===== src/rtl/cache_arbiter_pkg.sv =====
`default_nettype none
// ============================================================================
//  Module      : lc3b_types (package)
//  Description : Shared LC-3b types for the cache arbiter: word and memory
//                line typedefs, arbiter state encoding, streak constants.
//  Revision    : 1.0  initial release
// ============================================================================
package lc3b_types;

    typedef logic [15:0]  lc3b_word;
    typedef logic [127:0] lc3b_mem_data;

    // Arbiter state encoding, explicit 2-bit width
    typedef enum logic [1:0] {
        IDLE    = 2'd0,
        SERVE_I = 2'd1,
        SERVE_D = 2'd2
    } lc3b_arb_state;

    localparam int         c_STREAK_W   = 4;
    localparam logic [3:0] c_STREAK_MAX = 4'hF;

endpackage : lc3b_types
`default_nettype wire


===== src/rtl/cache_arbiter_perf.sv =====
`default_nettype none
// ============================================================================
//  Module      : cache_arbiter_perf
//  Description : Free-running performance counters for the cache arbiter:
//                I grants, D grants and IDLE cycles with both sides pending.
//                All counters wrap at 2^32. Only built when
//                CACHE_ARBITER_PERF_EN is defined.
//  Revision    : 1.0  initial release
// ============================================================================
module cache_arbiter_perf (
    input  logic        clk,
    input  logic        reset,
    input  logic        grant_i,
    input  logic        grant_d,
    input  logic        conflict,
    output logic [31:0] perf_i_grants,
    output logic [31:0] perf_d_grants,
    output logic [31:0] perf_conflicts
);

    logic [31:0] r_i_grants;
    logic [31:0] r_d_grants;
    logic [31:0] r_conflicts;

    // Count each event once per cycle; natural overflow gives the wrap
    always_ff @(posedge clk or posedge reset) begin
        if (reset) begin
            r_i_grants  <= '0;
            r_d_grants  <= '0;
            r_conflicts <= '0;
        end else begin
            if (grant_i)  r_i_grants  <= r_i_grants + 32'd1;
            if (grant_d)  r_d_grants  <= r_d_grants + 32'd1;
            if (conflict) r_conflicts <= r_conflicts + 32'd1;
        end
    end

    assign perf_i_grants  = r_i_grants;
    assign perf_d_grants  = r_d_grants;
    assign perf_conflicts = r_conflicts;

endmodule : cache_arbiter_perf
`default_nettype wire


===== src/rtl/cache_arbiter.sv =====
`default_nettype none
// ============================================================================
//  Module      : cache_arbiter
//  Description : Arbitrates one physical memory port between an I-cache and
//                a D-cache. D wins ties unless it has taken STARVE_LIMIT
//                consecutive grants while I was waiting. A grant is held until
//                memory responds; one IDLE cycle separates grants.
//                Optional feature macro: CACHE_ARBITER_PERF_EN (perf counters).
//  Revision    : 1.0  initial release
// ============================================================================
module cache_arbiter
    import lc3b_types::*;
#(
    parameter int unsigned STARVE_LIMIT = 4   // legal range 1..15
) (
    input  logic         clk,
    input  logic         reset,

    input  logic         i_pmem_read,
    input  lc3b_word     i_pmem_address,
    output lc3b_mem_data i_pmem_rdata,
    output logic         i_pmem_resp,

    input  logic         d_pmem_read,
    input  logic         d_pmem_write,
    input  lc3b_word     d_pmem_address,
    input  lc3b_mem_data d_pmem_wdata,
    output lc3b_mem_data d_pmem_rdata,
    output logic         d_pmem_resp,

    output logic         pmem_read,
    output logic         pmem_write,
    output lc3b_word     pmem_address,
    output lc3b_mem_data pmem_wdata,
    input  lc3b_mem_data pmem_rdata,
    input  logic         pmem_resp,

    output logic [31:0]  perf_i_grants,
    output logic [31:0]  perf_d_grants,
    output logic [31:0]  perf_conflicts
);

    localparam logic [c_STREAK_W-1:0] c_LIMIT = c_STREAK_W'(STARVE_LIMIT);

    lc3b_arb_state         r_state;
    lc3b_arb_state         w_next_state;
    logic [c_STREAK_W-1:0] r_d_streak;

    logic w_i_pend;
    logic w_d_pend;
    logic w_grant_i;
    logic w_grant_d;

    assign w_i_pend  = i_pmem_read;
    assign w_d_pend  = d_pmem_read | d_pmem_write;
    assign w_grant_i = (r_state == IDLE) && (w_next_state == SERVE_I);
    assign w_grant_d = (r_state == IDLE) && (w_next_state == SERVE_D);

    // Read data fans out to both caches unconditionally; resp qualifies it
    assign i_pmem_rdata = pmem_rdata;
    assign d_pmem_rdata = pmem_rdata;

    // State register; async reset drops any in-flight grant immediately
    always_ff @(posedge clk or posedge reset) begin
        if (reset) r_state <= IDLE;
        else       r_state <= w_next_state;
    end

    // D streak: counts D wins over a waiting I, cleared whenever I is granted
    always_ff @(posedge clk or posedge reset) begin
        if (reset) begin
            r_d_streak <= '0;
        end else if (w_grant_i) begin
            r_d_streak <= '0;
        end else if (w_grant_d && w_i_pend && (r_d_streak != c_STREAK_MAX)) begin
            r_d_streak <= r_d_streak + 1'b1;
        end
    end

    // Next-state arbitration and memory-port steering by current owner
    always_comb begin
        w_next_state = r_state;
        pmem_read    = 1'b0;
        pmem_write   = 1'b0;
        pmem_address = '0;
        pmem_wdata   = '0;
        i_pmem_resp  = 1'b0;
        d_pmem_resp  = 1'b0;
        case (r_state)
            IDLE: begin
                if (w_i_pend && w_d_pend) begin
                    w_next_state = (r_d_streak == c_LIMIT) ? SERVE_I : SERVE_D;
                end else if (w_i_pend) begin
                    w_next_state = SERVE_I;
                end else if (w_d_pend) begin
                    w_next_state = SERVE_D;
                end
            end
            SERVE_I: begin
                pmem_read    = 1'b1;
                pmem_address = i_pmem_address;
                i_pmem_resp  = pmem_resp;
                // Grant is held until memory completes, even if I drops
                if (pmem_resp) w_next_state = IDLE;
            end
            SERVE_D: begin
                // Read/write forwarded untouched, including the illegal pair
                pmem_read    = d_pmem_read;
                pmem_write   = d_pmem_write;
                pmem_address = d_pmem_address;
                pmem_wdata   = d_pmem_wdata;
                d_pmem_resp  = pmem_resp;
                if (pmem_resp) w_next_state = IDLE;
            end
            default: begin
                w_next_state = IDLE;
            end
        endcase
    end

`ifdef CACHE_ARBITER_PERF_EN
    logic w_conflict;
    assign w_conflict = (r_state == IDLE) && w_i_pend && w_d_pend;

    cache_arbiter_perf u_perf (
        .clk            (clk),
        .reset          (reset),
        .grant_i        (w_grant_i),
        .grant_d        (w_grant_d),
        .conflict       (w_conflict),
        .perf_i_grants  (perf_i_grants),
        .perf_d_grants  (perf_d_grants),
        .perf_conflicts (perf_conflicts)
    );
`else
    assign perf_i_grants  = '0;
    assign perf_d_grants  = '0;
    assign perf_conflicts = '0;
`endif

endmodule : cache_arbiter
`default_nettype wire


===== config.mk =====
export PLATFORM = ihp-sg13g2
export DESIGN_NAME = cache_arbiter
export DESIGN_NICKNAME = d
export VERILOG_FILES = /design/src/rtl/cache_arbiter_pkg.sv /design/src/rtl/cache_arbiter_perf.sv /design/src/rtl/cache_arbiter.sv
export SDC_FILE = /design/constraint.sdc
export NUM_CORES = 1
export LEC_CHECK = 0
export ABC_AREA = 1
export BUFFER_PORTS_ARGS = -buffer_cell sg13g2_buf_2
export CAP_MARGIN = 20
export CORE_AREA = 18 18 256 259
export CTS_CLUSTER_DIAMETER = 50
export DETAILED_ROUTE_END_ITERATION = 12
export DIE_AREA = 0 0 274 277
export MAX_ROUTING_LAYER = Metal4
export PLACE_DENSITY = 0.4
export SLEW_MARGIN = 20
export SYNTH_ARGS = -nofsm -noshare
export SYNTH_HDL_FRONTEND = slang
export SYNTH_SLANG_ARGS = --single-unit

===== constraint.sdc =====
create_clock -name clk -period 2.1 [get_ports clk]
set_clock_uncertainty 0.05 [all_clocks]
set_input_delay 0.105 -clock clk [delete_from_list [all_inputs] [get_ports clk]]
set_output_delay 0.105 -clock clk [all_outputs]
set_load 0.05 [all_outputs]

## Word level (Yosys, flattened, before mapping)

Index checks and enable logic that the tools add are counted.

- Bits in registers: 6
- Input bits: 294
- Output and inout bits: 500
- Word-level logic and storage cells: 32

- $add $sub $neg: 1
- Eq/ne operators: 6
- Mux-type cells: 14
- Bitwise operators: 1
- Reduce and logical (&&, ||, !) cells: 8

Operators with widths:

| cell | count |
|---|---|
| $mux 128 | 1 |
| $pmux 16 s2 | 1 |
| $mux 2 | 5 |
| $mux 4 | 2 |
| $logic_and 1x1->1 | 5 |
| $add 4x1->4 const B | 1 |
| $eq 2x1->1 const B | 2 |
| $eq 2x2->1 const B | 2 |
| $eq 4x3->1 const B | 1 |
| $ne 4x4->1 const B | 1 |
| $pmux 2 s2 | 1 |
| $mux 1 | 3 |
| $logic_not 2->1 | 1 |
| $pmux 1 s2 | 1 |
| $reduce_bool 2->1 | 1 |
| $reduce_or 2->1 | 1 |
| $or 1x1->1 | 1 |

## Longest topological paths before layout

Gate-level depths: netlist of the first run.

- Depth after elaboration: 11
- Gate-level depth with buffers: 8
- Gate-level depth less buffers: 8

## Worst setup path before layout of the first run

Ideal clock, no wire load.

- Path kind: reg2out
- From: register r_state[1]
- To: output port pmem_read
- Arrival time: 0.927 ns
- Data required time: 1.945 ns
- Setup slack: 1.018 ns
- Cell stages (with the launch flop): 6
- Path buffers: 1
- Cells stage by stage: dfrbpq_1 inv_1 nor2_2 inv_4 buf_8 o21ai_1

- Cells in the longest elaborated chain, start to end: 2
- Elaborated cells on any way between the ends: 3
- Those cells by class: eq/ne: 2; mux: 1

RTL lines:

| item | line | RTL |
|---|---|---|
| from (decl) | cache_arbiter.sv:45 | `lc3b_arb_state r_state;` |
| from (signal assigned) | cache_arbiter.sv:66 | `else r_state <= w_next_state;` |
| $eq 2x2->1 / $eq 2x1->1 (equally long branches) | cache_arbiter.sv:89 | `case (r_state)` |
| $pmux 1 s2 (*) | cache_arbiter.sv:89 |  |
| to (decl) | cache_arbiter.sv:31 | `output logic pmem_read,` |

Mark *: on every way between the ends. The rest lies on a longest branch, timed or not.

## Worst setup path in the final report of the first run

- From: register r_state[1]
- To: output port pmem_wdata[96]

- Cells in the longest elaborated chain, start to end: 2

RTL lines:

| item | line | RTL |
|---|---|---|
| $eq 2x2->1 | cache_arbiter.sv:89 |  |
| $mux 128 | cache_arbiter.sv:89 |  |
| to (decl) | cache_arbiter.sv:34 | `output lc3b_mem_data pmem_wdata,` |

Every way passes these cells.

==> impl_metrics.py, run 1 <==
metrics = {
    "run_status": {
        "outcome": "finished clean",
    },
    "synth": {
        "synth_area_leaders": "buf_1 47%, nor2b_2 21%, nor2b_1 7.2%",
        "synth_area_sq_um": 5400,
        "synth.largest_area_cell": "buf_1",
        "syn_avg_cell_area_sq_um": 8.96,
        "ys_types": 19,
        "synthCells": 603,
        "yosysTopAreaCellShare": 0.474,
        "ys_seq_elements": 6,
        "ys.flop_type": "dfrbpq_1",
        "synth.most_common_cell": "buf_1",
        "ys_top_cells_by_count": "353 x buf_1, 89 x nor2b_2, 43 x nor2b_1, 28 x nand2_1, 26 x inv_1",
        "yosys_warnings": 1,
        "seq_area_frac_synth": 0.0544,
    },
    "timing": {
        "tightest_slew_ns": 0.272,
        "max_freq_ghz": 0.696,
        "drv_fanout": 0,
        "fin_crit_ns": 1.44,
        "relSlewSlack": 0.891,
        "final_hold_viol_count": 0,
        "fin_crit_sh": 0.685,
        "setup_violations": 0,
        "finalSetupTns_ns": 0,
        "rsz0062_at_grt": "no",
        "slew_viol_final": 0,
    },
    "global_route": {
        "antenna_found_initial": 0,
        "grt_pass1_vias": 3586,
        "grt_pass1_wl_um": 38500,
        "grt_start_max_net_pins": 9,
        "grt_usage": 0.0670,
        "grt_overflow": 0,
    },
    "clocking": {
        "postCtsSetupBuffers": 0,
        "root_buffer": "buf_8",
        "hold_buffers": 0,
        "cts_buffer_depth": 2,
        "cts_resized": 0,
        "path_clk_slew_ns": 0.02,
        "clk_latency_ns": 0.12,
        "clock-sinks": 6,
        "cts_buffers": 3,
        "ctsHtreeMaxLevel": 1,
        "cts_tree": "done",
    },
    "drt": {
        "post_drt_wl_per_cell_um": 44.8,
        "drtAntennaViolNets": 0,
        "drtPass1Iterations": 4,
        "via_per_inst": 4.65,
        "drt-initial-drc-count": 161,
        "topRoutingLayerUsed": "Metal4",
        "wl_metal4_um": 1060,
        "via_count": 3125,
        "wl_metal2_um": 15400,
        "wl_metal3_um": 13700,
        "drt_wl_total_um": 30100,
        "drcViolationCount": 0,
    },
    "placed_design": {
        "numPortBuffers": 313,
        "post-dp-hpwl_um": 27900,
        "routabilityCongestion": 0.786,
        "dpl-instance-area_sq_um": 6300,
    },
    "setup_path": {
        "start_kind": "flip-flop",
        "crit_path_cell_trace": "inv_1, nor2_2, inv_4, buf_4, buf_1, buf_1, nor2b_2, buf_2",
        "worstPathArrival_ns": 1.28,
        "crit_path_top_delay_cell": "dfrbpq_1",
        "worst-path-max-fanout": 8,
        "crit_type": "reg2out",
        "cp-end-kind": "output port",
        "critical_path_required_ns": 1.95,
        "crit_top_cell": "buf_1",
        "crit_path_max_incr_delay_ns": 0.18,
    },
    "floorplan": {
        "core_sq_um": 56600,
        "dieArea_sq_um": 75900,
        "initial_core_util": 0.0955,
        "dieHeight_um": 277,
        "io_pins": 794,
        "taps": 0,
        "rows": 63,
        "die_w_um": 274,
    },
    "layout": {
        "antennaDiodeCount": 0,
        "fin_area_sq_um": 6370,
        "nNetsFinal": 968,
        "area_growth_pct": 17.9,
        "drive_above_1_share": 0.616,
        "utilization": 0.113,
    },
    "power_and_ir_drop": {
        "p_leak_uw": 3.16,
        "power_density_nw_per_um2": 624,
        "vdd.ir_drop.worst_mv": 6.94,
    },
    "job": {
        "maxCapViolations": 0,
    },
    "worst_hold_path": {
        "min_path_type": "in2reg",
    },
}
## critical path: cells and delay by family (launching register included)
kind	cells	cell delay, ns
and+or+nand+nor	2	0.22
DFF	1	0.18
buffers and inverters	6	0.77
## per-layer routing
layer	vias up	global-route usage
Metal1	1496	-
Metal2	1503	0.109
Metal3	126	0.0799
Metal4	0	0.00858
Metal5	-	-
## flip-flops by register name, summed over array words and instances, names as in the netlist
signal / count
r_state: 2
r_d_streak: 4
## layout make-up
type	instances	area, sq um
Clock buffer	3	70.8
Fill cell	4356	50200
Inverter	27	152
Multi-Input combinational cell	201	2100
Sequential cell	6	294
Tie cell	96	697
Timing Repair Buffer	339	3050
## power by group
| group | internal [uW] | switching, uW |
|---|---|---|
| clock | 105 | 33.8 |
| sequential | 224 | 25.0 |
| combinational | 902 | 2680 |
| total | 1230 | 2740 |
## layout by cell type, fill, tap and decap left out
| cell type | n |
|---|---|
| a21o_1 | 1 |
| buf_1 | 23 |
| buf_2 | 313 |
| buf_4 | 3 |
| buf_8 | 3 |
| dfrbpq_1 | 6 |
| inv_1 | 26 |
| inv_4 | 1 |
| nand2_1 | 28 |
| nand2_2 | 2 |
| nand3_1 | 6 |
| nand4_1 | 1 |
| nor2_1 | 6 |
| nor2_2 | 3 |
| nor2b_1 | 43 |
| nor2b_2 | 89 |
| nor3_1 | 1 |
| o21ai_1 | 20 |
| tielo | 96 |
| xnor2_1 | 1 |
## through the flow
step / hold WS, ns / total power (uW) / instances / setup slack, ns
5_1_grt: 0.0975 / 4220 / 672 / 0.480
6_report: 0.104 / 3970 / 672 / 0.663
4_1_cts: 0.100 / 4030 / 672 / 0.589
3_3_place_gp: 0.160 / 3890 / 669 / 0.791
2_1_floorplan: 0.138 / 3470 / 698 / 1.02
3_5_place_dp: 0.160 / 3880 / 669 / 0.729
## cells by family after synthesis
| kind of cell | Yosys count | share of synthesized area |
|---|---|---|
| buffers and inverters | 395 | 0.555 |
| other | 1 | 0.00134 |
| AOI/OAI and AO/OA | 21 | 0.0359 |
| xor gates and xnor gates | 1 | 0.00269 |
| DFF | 6 | 0.0544 |
| and+or+nand+nor | 179 | 0.351 |
## path summary, 6_finish.rpt
path,from,cells after the start,slack (ns),end
max,r_state[1],8,0.66,pmem_wdata[96]
min,pmem_resp,2,0.10,r_state[0]
max reg2reg,r_state[0],7,1.18,r_d_streak[0]
min reg2reg,r_d_streak[1],2,0.25,r_d_streak[1]
max in group asynchronous,reset,2,1.69,r_d_streak[2]
min in group asynchronous,reset,2,0.29,r_d_streak[0]
Note: power is estimated with default switching activity, not from simulation.
==> run 2: changes to the inputs <==
--- a/config.mk
+++ b/config.mk
@@ -8,12 +8,12 @@
 export ABC_AREA = 1
 export BUFFER_PORTS_ARGS = -buffer_cell sg13g2_buf_2
 export CAP_MARGIN = 20
-export CORE_AREA = 18 18 256 259
+export CORE_AREA = 18 18 253 256
 export CTS_CLUSTER_DIAMETER = 50
 export DETAILED_ROUTE_END_ITERATION = 12
-export DIE_AREA = 0 0 274 277
+export DIE_AREA = 0 0 271 274
 export MAX_ROUTING_LAYER = Metal4
-export PLACE_DENSITY = 0.4
+export PLACE_DENSITY = 0.42
 export SLEW_MARGIN = 20
 export SYNTH_ARGS = -nofsm -noshare
 export SYNTH_HDL_FRONTEND = slang
==> constraint.sdc (replaced) <==
create_clock -name clk -period 1.2 [get_ports clk]
set_clock_uncertainty 0.05 [all_clocks]
set_input_delay 0.06 -clock clk [delete_from_list [all_inputs] [get_ports clk]]
set_output_delay 0.06 -clock clk [all_outputs]
set_load 0.05 [all_outputs]
==> run 2 against run 1 <==
Effect of this change:
- die area down 2.2%
- via count up 6.9%
- highest routed layer unchanged
- setup slack worse by 0.59 ns
- first-iteration DRC count up 34%
- clock power up 74%
- register-to-register slack worse by 0.91 ns
- non-clock buffer count up 11
- largest power group unchanged
- largest cell class unchanged
==> impl_metrics.py, run 2 (same netlist as run 1, synthesis figures left out) <==
metrics = {
    "drt": {
        "drcViolationCount": 0,
        "via_count": 3340,
        "drtAntennaViolNets": 0,
        "drtPass1Iterations": 9,
        "via_per_inst": 4.88,
        "drt_wl_total_um": 29900,
        "post_drt_wl_per_cell_um": 43.7,
        "drt-initial-drc-count": 215,
    },
    "timing": {
        "drv_fanout": 0,
        "slew_viol_final": 0,
        "fin_crit_ns": 1.12,
        "final_hold_viol_count": 0,
        "relSlewSlack": 0.930,
        "tightest_slew_ns": 0.176,
        "fin_crit_sh": 0.936,
        "rsz0062_at_grt": "yes",
        "max_freq_ghz": 0.890,
        "setup_violations": 0,
        "finalSetupTns_ns": 0,
    },
    "setup_path": {
        "worst-path-max-fanout": 6,
        "cp-startpoint": "r_state[1]",
        "crit_path_max_incr_delay_ns": 0.18,
        "start_kind": "flip-flop",
        "worstPathArrival_ns": 1.01,
        "cp_num_buf_inv": 6,
        "rr_worst_depth": 7,
        "r2r-end": "r_d_streak[0]",
        "crit_path_cell_trace": "inv_1, nor2_2, inv_4, buf_8, buf_4, buf_2, nor2b_2, buf_2",
        "crit_top_cell": "buf_2",
        "crit_type": "reg2out",
        "cp_num_cells": 8,
        "crit_path_top_delay_cell": "dfrbpq_1",
        "critPathTopFamily": "buffers and inverters",
        "cp-end-kind": "output port",
        "critical_path_required_ns": 1.09,
        "crit_end": "pmem_wdata[52]",
        "r2r-start": "r_state[0]",
        "reg2reg_slack_ns": 0.27,
    },
    "layout": {
        "top_register": "r_d_streak",
        "largest_reg_flops": 4,
        "nNetsFinal": 979,
        "final_common_cell": "buf_2",
        "stdcell_count": 684,
        "final_cell_mix": "282 x buf_2, 100 x nor2b_2, 96 x tielo, 40 x buf_4, 32 x nor2b_1",
        "area_growth_pct": 30.0,
        "biggestRegsByFlops": "r_d_streak: 4 flops, r_state: 2 flops",
        "drive_above_1_share": 0.660,
    },
    "clocking": {
        "clk_latency_ns": 0.12,
        "ctsHtreeMaxLevel": 1,
        "cts_buffers": 3,
        "hold_buffers": 0,
        "root_buffer": "buf_8",
        "cts_buffer_depth": 2,
        "clock-sinks": 6,
        "cts_tree": "done",
        "path_clk_slew_ns": 0.02,
    },
    "floorplan": {
        "die_w_um": 271,
        "dieHeight_um": 274,
        "dieArea_sq_um": 74300,
        "rows": 62,
        "initial_core_util": 0.0982,
        "taps": 0,
        "io_pins": 794,
        "core_sq_um": 55000,
    },
    "placed_design": {
        "post-dp-hpwl_um": 27200,
        "numPortBuffers": 313,
        "routabilityCongestion": 0.772,
        "place_inst": 674,
    },
    "worst_hold_path": {
        "min_path_type": "in2reg",
    },
    "job": {
        "maxCapViolations": 0,
    },
    "global_route": {
        "grt_start_max_net_pins": 9,
        "grt_pass1_vias": 3513,
        "grt_usage": 0.0648,
        "grt_overflow": 0,
        "antenna_found_initial": 1,
        "grt_pass1_wl_um": 36600,
    },
    "run_status": {
        "outcome": "finished clean",
    },
    "power_and_ir_drop": {
        "p_leak_uw": 3.04,
        "power_density_nw_per_um2": 1100,
        "vdd.ir_drop.worst_mv": 6.17,
    },
}
-- run 2: per-layer routing --
| metal | wire length, um | vias to the layer above | GRT usage | share of wire |
|---|---|---|---|---|
| Metal5 | 0 | - | - | 0 |
| Metal1 | - | 1519 | - | - |
| Metal3 | 13900 | 183 | 0.0793 | 0.47 |
| Metal2 | 14700 | 1638 | 0.101 | 0.49 |
| Metal4 | 1220 | 0 | 0.0110 | 0.041 |
-- run 2: worst min path at each step --
stage	depth (start not counted)	endpoint	slack [ns]	from
after floorplan	1	r_state[0]	0.09	pmem_resp
after global placement	0	d_pmem_rdata[14]	0.07	pmem_rdata[14]
after detailed placement	0	d_pmem_rdata[14]	0.07	pmem_rdata[14]
after CTS	2	r_state[0]	0.04	pmem_resp
after global routing	2	r_state[0]	0.05	pmem_resp
final	2	r_state[0]	0.05	pmem_resp
-- run 2: power by group --
group	switching (uW)	internal [uW]	total, uW
Clock	60.4	183	246
Sequential	46.7	392	439
Combinational	4830	2220	7060
Total	4940	2800	7740
-- run 2: stage by stage --
step	setup slack [ns]	hold slack [ns]	util	cell area, sq um	total power (uW)
final	0.0770	0.0501	0.128	7020	7740
after CTS	-0.00607	0.0439	0.118	6490	7190
after floorplan	0.163	0.0926	-	6090	6070
after detailed placement	0.117	0.0703	0.116	6360	6870
after global placement	0.116	0.0703	0.116	6360	6880
after global routing	-0.0199	0.0500	0.128	7020	8150
-- run 2: layout make-up --
| type | count | area (sq um) |
|---|---|---|
| fill | 4188 | 48000 |
| timing repair buffer | 350 | 3650 |
| multi-input combinational | 201 | 2150 |
| sequential | 6 | 294 |
| inverter | 27 | 152 |
| antenna | 1 | 5.44 |
| clock buffer | 3 | 70.8 |
| tie | 96 | 697 |
-- run 2: what timing repair did --
item | 4_1_cts | 5_1_grt
setup buffers | 0 | 6
endpoints found under the setup margin | 18 | 99
gates resized for setup | 12 | 80
